==> src/rtl/rs_issue_select.sv <==
// rtl/rs_issue_select.sv - multi-way RS issue selector with NP throttling and registered issue ports
module rs_issue_select #(
    parameter int                  RS_SIZE  = 16,
    parameter int                  ISSUE_W  = 2,
    parameter int                  FU_TYPES = 4,
    parameter int                  FU_TW    = 2,
    parameter int                  RR_MODE  = 0,
    parameter logic [FU_TYPES-1:0] NP_MASK  = 4'b1000,
    parameter int                  BUSY_CYC = 4
) (
    input  logic                                clock,
    input  logic                                reset_n,
    input  logic [RS_SIZE-1:0]                  req,
    input  logic [RS_SIZE*FU_TW-1:0]            func_in,
    input  logic                                stall,
    output logic [RS_SIZE-1:0]                  gnt,
    output logic [ISSUE_W-1:0]                  issue_valid,
    output logic [ISSUE_W*$clog2(RS_SIZE)-1:0]  issue_idx,
    output logic [ISSUE_W*FU_TW-1:0]            issue_func
);
    localparam int IW = $clog2(RS_SIZE);
    localparam int BW = $clog2(BUSY_CYC + 1);

    logic [IW-1:0]          ptr;
    logic [IW-1:0]          next_ptr;
    logic [BW-1:0]          busy [FU_TYPES];
    logic [RS_SIZE-1:0]     elig;
    logic [RS_SIZE-1:0]     taken;
    logic [FU_TYPES-1:0]    np_used;
    logic [ISSUE_W-1:0]     sel_valid;
    logic [ISSUE_W*IW-1:0]  sel_idx;
    logic [ISSUE_W*FU_TW-1:0] sel_func;

    // A slot is eligible when ready and its FU type is not a busy non-pipelined unit
    always_comb begin
        for (int i = 0; i < RS_SIZE; i++) begin
            elig[i] = req[i] & ~(NP_MASK[func_in[i*FU_TW +: FU_TW]]
                                 & (busy[func_in[i*FU_TW +: FU_TW]] != '0));
        end
    end

    // Fill issue ports in order, each taking the first untaken eligible slot from ptr
    always_comb begin : sel_p
        logic                 found;
        logic [IW-1:0]        slot;
        logic [FU_TW-1:0]     f;
        taken     = '0;
        np_used   = '0;
        sel_valid = '0;
        sel_idx   = '0;
        sel_func  = '0;
        found     = 1'b0;
        slot      = '0;
        f         = '0;
        for (int k = 0; k < ISSUE_W; k++) begin
            found = 1'b0;
            for (int j = 0; j < RS_SIZE; j++) begin
                slot = ptr + IW'(j);
                f    = func_in[slot*FU_TW +: FU_TW];
                if (!found && elig[slot] && !taken[slot] && !(NP_MASK[f] && np_used[f])) begin
                    found                     = 1'b1;
                    taken[slot]               = 1'b1;
                    sel_valid[k]              = 1'b1;
                    sel_idx[k*IW +: IW]       = slot;
                    sel_func[k*FU_TW +: FU_TW] = f;
                    if (NP_MASK[f]) begin
                        np_used[f] = 1'b1;
                    end
                end
            end
        end
    end

    // Round-robin start moves just past the slot taken by the highest valid port
    always_comb begin
        next_ptr = ptr;
        for (int k = 0; k < ISSUE_W; k++) begin
            if (sel_valid[k]) begin
                next_ptr = sel_idx[k*IW +: IW] + IW'(1);
            end
        end
    end

    assign gnt = (stall || !reset_n) ? '0 : taken;

    // Issue-stage registers and scan pointer, frozen while stalled
    always_ff @(posedge clock or negedge reset_n) begin
        if (!reset_n) begin
            issue_valid <= '0;
            issue_idx   <= '0;
            issue_func  <= '0;
            ptr         <= '0;
        end else if (!stall) begin
            issue_valid <= sel_valid;
            issue_idx   <= sel_idx;
            issue_func  <= sel_func;
            if (RR_MODE != 0 && |sel_valid) begin
                ptr <= next_ptr;
            end
        end
    end

    // Non-pipelined busy counters: reload on an accepted grant, otherwise count down
    always_ff @(posedge clock or negedge reset_n) begin
        if (!reset_n) begin
            for (int t = 0; t < FU_TYPES; t++) begin
                busy[t] <= '0;
            end
        end else begin
            for (int t = 0; t < FU_TYPES; t++) begin
                if (NP_MASK[t] && !stall && np_used[t]) begin
                    busy[t] <= BW'(BUSY_CYC - 1);
                end else if (busy[t] != '0) begin
                    busy[t] <= busy[t] - 1'b1;
                end
            end
        end
    end
endmodule

==> config.mk <==
export PLATFORM = ihp-sg13g2
export DESIGN_NAME = rs_issue_select
export DESIGN_NICKNAME = d
export VERILOG_FILES = /design/src/rtl/rs_issue_select.sv
export SDC_FILE = /design/constraint.sdc
export NUM_CORES = 1
export LEC_CHECK = 0
export BUFFER_PORTS_ARGS = -buffer_cell sg13g2_buf_2
export CORE_MARGIN = 22
export CORE_UTILIZATION = 61
export DETAILED_ROUTE_END_ITERATION = 12
export PLACE_DENSITY = 0.93
export SKIP_LAST_GASP = 1
export SLEW_MARGIN = 20
export SYNTH_ARGS = -nofsm -noshare
export SYNTH_HDL_FRONTEND = slang
export SYNTH_SLANG_ARGS = --single-unit
==> constraint.sdc <==
create_clock -name clock -period 6.66 [get_ports clock]
set_input_delay 0.999 -clock clock [delete_from_list [all_inputs] [get_ports clock]]
set_output_delay 0.999 -clock clock [all_outputs]
set_load 0.05 [all_outputs]
[Word-level counts from Yosys, hierarchy flattened]
Index checks and enable logic that the tools add are counted.
Storage, ports and cells
  register bits: 26
  bits of input ports: 51
  output and inout bits: 30
  logic and storage cells: 782
Cells by class
  add/sub/neg operators: 4
  magnitude comparators: 48
  mux-type cells: 369
  bitwise operators: 95
  reduce and logical (&&, ||, !) cells: 259
Operators by type and width (number)
  $mux W4: 94
  $logic_and A1 B1 Y1: 142
  $or A4 B4 Y4: 31
  $mux W3: 36
  $mux W1: 100
  $bmux W1 S2: 48
  $bmux W3 S2: 16
  $logic_not A1 Y1: 80
  $mux W2: 34
  $reduce_bool A3 Y1: 20
  $ge A3 B3 Y1 const B: 16
  $lt A2 B3 Y1 const B: 16
  $mux W16: 3
  $not A2 Y3: 16
  $and A1 B1 Y1: 32
  $demux W1 S2: 16
  $ge A2 B1 Y1 const B: 16
  $mux W15: 2
  $mux W14: 2
  $mux W13: 2
  $mux W12: 2
  $mux W11: 2
  $mux W10: 2
  $mux W9: 2
  other kinds (9): 45

[Longest topological paths before layout]
  depth after elaboration: 198
  gate-level depth with buffers: 20
  mapped depth without buffers: 13

[Least setup slack after synthesis]
Ideal clock, no wire load.
  path kind: input to output
  from: input req[0]
  to: output gnt[15]
  data arrival time: 3284 ps
  required time: 5661 ps
  path slack: 2377 ps
  stages: 16
  path buffers: 3
  cell sequence: buf_2 inv_1 a21o_1 buf_4 and4_2 buf_8 nand3_1 nor2b_1 o21ai_1 nand4_1 a21o_1 nor3_2 nand4_1 nor4_1 nor2_1 nor2_1
Between the ends
  cells in the longest elaborated chain, start to end: 190
  elaborated cells between the ends (all ways): 403
  classes of those cells: mux (171); bitwise (31); reduce/logical (201)
RTL lines
  start: declaration: RTL line 13  | input logic [RS_SIZE-1:0] req,
  $and A1 B1 Y1 *: RTL line 37  | elig[i] = req[i] & ~(NP_MASK[func_in[i*FU_TW +: FU_TW]]
  $logic_and A1 B1 Y1: RTL line 60  | if (!found && elig[slot] && !taken[slot] && !(NP_MASK[f] && np_used[f])) begin
  $mux W4: RTL line 60
  $bmux W1 S2: RTL line 60
  $mux W1 (not written as such): RTL line 60
  $logic_and A1 B1 Y1: RTL line 60
  $logic_not A1 Y1: RTL line 60
  $logic_and A1 B1 Y1: RTL line 60
  [174 not listed]
  $mux W4: RTL line 60
  $bmux W1 S2: RTL line 60
  $mux W1 (not written as such): RTL line 60
  $logic_and A1 B1 Y1: RTL line 60
  $logic_not A1 Y1: RTL line 60
  $logic_and A1 B1 Y1: RTL line 60
  $mux W16 *: RTL line 60
  $mux W16 *: RTL line 84  | assign gnt = (stall || !reset_n) ? '0 : taken;
  end: declaration: RTL line 16  | output logic [RS_SIZE-1:0] gnt,
Mark *: on every way between the ends. The rest lies on a longest branch, timed or not. The select of a mux whose other input is x is not followed.

[Worst setup path in the final report]
  from: input func_in[5]
  to: output gnt[15]
Between the ends
  cells in the longest elaborated chain, start to end: 187
  elaborated cells between the ends (all ways): 396
  classes of those cells: order compare (2); mux (169); bitwise (33); reduce/logical (192)
RTL lines
  start: declaration: RTL line 14  | input logic [RS_SIZE*FU_TW-1:0] func_in,
  $not A2 Y3 (not written as such): RTL line 38  | & (busy[func_in[i*FU_TW +: FU_TW]] != '0));
  $bmux W3 S2: RTL line 38
  $mux W3 (not written as such) (2 in a row): RTL line 38
  $reduce_bool A3 Y1: RTL line 38
  $and A1 B1 Y1: RTL line 38
  $not A1 Y1: RTL line 37
  $and A1 B1 Y1: RTL line 37
  $logic_and A1 B1 Y1 (3 in a row): RTL line 60
  [168 not listed]
  $mux W4: RTL line 60
  $bmux W1 S2: RTL line 60
  $mux W1 (not written as such): RTL line 60
  $logic_and A1 B1 Y1: RTL line 60
  $logic_not A1 Y1: RTL line 60
  $logic_and A1 B1 Y1: RTL line 60
  $mux W16 *: RTL line 60
  $mux W16 *: RTL line 84
Marked as above.

==> results by group <==
STA
  • Crit path time final: 4.954 ns
  • Final clock skew: 0.004839 ns
  • Max-slew headroom: 83.57%
  • Number of max-fanout violations in the final report: 0
  • Final setup margin: 1.706 ns
  • FMAX: 201.9 MHz
  • Final hold violations: 0
  • Least-Margin Pin Slew: 0.4120 ns
  • RSZ-0062 raised after global routing: false
  • TNS Setup: 0 ns
  • Final Setup Violations: 0
  • Final slew viol count: 0
  • Period utilization: 74.39%

Floorplanning
  • # Taps: 0
  • Num ports: 81
  • Die ar.: 0.01886 mm²
  • Chip width: 137.3 µm
  • Core area: 0.008448 mm²
  • Starting Density: 62.91%
  • Site Rows: 24
  • Chip height: 137.3 µm

Synthesis
  • Synthesis Warnings: 1
  • Number of synthesized register bits: 17
  • Dominant cells by area after synthesis: dfrbpq_1, o21ai_1, a22oi_1, nor2_1, a21oi_1
  • Synth cell types: 33
  • Syn_nets: 538
  • Mapped cell area: 0.005314 mm²
  • Sequential area share after synthesis: 15.67%
  • Synth area leader: dfrbpq_1
  • Synth top area share: 15.67%
  • Mapped Cells: 487
  • Avg Inst Size Synth: 10.91 µm²

Place
  • Placed insts: 553
  • Placed Instance Area: 0.005830 mm²
  • Pre-CTS setup slack: 1.851 ns
  • Post-DP HPWL: 13,070 µm
  • Final GP Congestion: 0.6036
  • Port bufs: 80

Hold path
  • Depth of the worst hold-timing path: 2
  • Hold Path End: issue_func[2]
  • Min-Delay Startpoint: issue_func[2]
  • Hold WC Path Type: reg2reg

CTS
  • Sink Count: 17
  • Clock Tree Root: buf_4
  • Hold buffer count at cts: 0
  • CTS tree: built
  • Number of H-tree levels: 2
  • Num CTS Buffers: 5
  • Post-cts resize count: 0
  • Worst-path clk slew: 0.04 ns
  • Clock Latency Late Sink: 0.18 ns
  • Post-CTS Setup Inserts: 0
  • Clock Path Buffers: 2

Finish
  • Final std cells w/o fill: 561
  • Footprint of the multi-input gates: 0.003950 mm²
  • # nets final: 611
  • Layout filler cell count: 465
  • Antenna diode count: 0
  • P&R area growth vs syn: 11.37%
  • Reg area: 832.8 µm²
  • Finished layout cell area: 0.005919 mm²
  • Layout cell share with drive strength beyond 1: 16.58%

GRT
  • Total gr overflow: 0
  • First-pass GRT wire length: 23,950 µm
  • GRT Overall Usage: 10.71%
  • Initial antenna violation count: 0
  • Number of global-route vias before repair: 3,840
  • Pin count of the biggest net entering global routing: 9

Setup path
  • CP startpoint kind: primary input
  • Reg2Reg Setup Slack: 3.32 ns
  • Kind of critical path: in2out
  • Required @ worst endpoint: 5.66 ns
  • CP Data Arrival Time: 3.96 ns
  • R2r worst-path depth: 13
  • Worst Path Max Fanout: 7
  • R2r endpoint: issue_idx[5]
  • Setup crit end kind: output port
  • Worst R2R Start: busy[0]

Detailed routing
  • Drt via density: 7.433
  • DR WL/cell: 27.50 µm
  • Via count: 4,170
  • Drt drc: 0
  • DRT Pass-1 Iters: 5
  • DRT Wirelength: 15,430 µm
  • Final ANT Viol Nets: 0
  • Initial DRC Count: 453

Power and ir drop
  • Worst IR Drop VDD: 1.428 mV
  • Lkg Pwr: 182.4 nW
  • Pwr/cell area: 84.82 mW/mm²

Run status
  • Status: complete, no violations

Job
  • Max Cap Viol: 0
per-stage QoR:
step                      util (%)  hold WS [ns]  power [mW]
after floorplan                  -        0.2919      0.3937
after global placement       69.01        0.2904      0.4337
after detailed placement     69.01        0.2930      0.4420
after CTS                    70.06        0.3053      0.4967
after global routing         70.06        0.3281      0.5298
final                        70.06        0.3042      0.5020
flip-flops by register name, summed over array words and instances, names as in the netlist:
name / cells
issue_func: 4
issue_idx: 8
issue_valid: 2
busy: 3
layout make-up:
cell class                      count  area share (%)
Inverter                           35           3.219
Multi-Input combinational cell    403           66.74
Clock buffer                        5           1.226
Clock inverter                      3          0.2759
Sequential cell                    17           14.07
Timing Repair Buffer               98           14.47
routing by layer:
layer | global-route usage [%] | up-vias | wire (µm)
Metal2 | 27.40 | 1902 | 6981
Metal1 | - | 1929 | -
Metal5 | 0 | - | 110
Metal3 | 15.81 | 314 | 6549
Metal4 | 1.277 | 25 | 1787
power by group:
group | internal [mW] | switching, mW
sequential | 0.164 | 0.0111
combinational | 0.0893 | 0.184
clock | 0.0289 | 0.0244
total | 0.282 | 0.220
how the worst max path moves through the flow:
stage,startpoint,end,slack [ns],depth (start not counted)
finish,func_in[5],gnt[15],1.71,15
global route,func_in[4],gnt[15],1.44,15
CTS,func_in[5],gnt[15],1.84,15
detailed placement,func_in[5],gnt[15],1.85,15
global placement,func_in[5],gnt[15],2.07,15
floorplan,req[0],gnt[15],2.38,16
layout by cell type (no fill, tap or decap), drive strengths merged, types with 15 or more instances in the layout:
master  count
nand2      38
o21ai      43
dfrbpq     17
a22oi      34
nor2       47
nand3      35
a21oi      37
buf       103
nor2b      15
nor4       16
and2       25
inv        38
nor3       25
nand4      18
cells in the mapped netlist:
master    instances
nand3b_1          1
buf_2            11
nand2b_1         12
or2_1             4
a21oi_1          36
nand3_1          35
and3_1           12
mux2_1            6
a221oi_1         14
a22oi_1          34
buf_1            15
and4_2            1
nor2_1           47
inv_1            35
nor4_2            2
nand4_1          18
a21oi_2           1
xnor2_1           2
nand2_1          37
or3_1             3
a21o_1            9
buf_4             1
nor4_1           14
and2_1           25
o21ai_1          43
nor2b_1          15
nand2_2           1
or4_1             2
dfrbpq_1         17
and4_1            4
buf_8             5
nor3_2            3
nor3_1           22
cell families after synthesis:
family,after synthesis,share of synthesized area (%)
xor+xnor,2,0.5464
buf+inv,67,10.01
compound gates,137,26.68
simple gates,258,45.04
flops,17,15.67
mux,6,2.049
critical path, stage by stage:
cell,delay [ns]
buf_2,0.09
nand2_1,0.13
o21ai_1,0.27
nand4_1,0.42
nor3_1,0.17
a22oi_1,0.24
and3_1,0.19
a221oi_1,0.23
nand2_2,0.16
nor3_2,0.26
nand4_1,0.33
nor4_1,0.19
nor2_1,0.07
nor2_1,0.06
buf_2,0.15
Power figures use the tool's default switching activity.
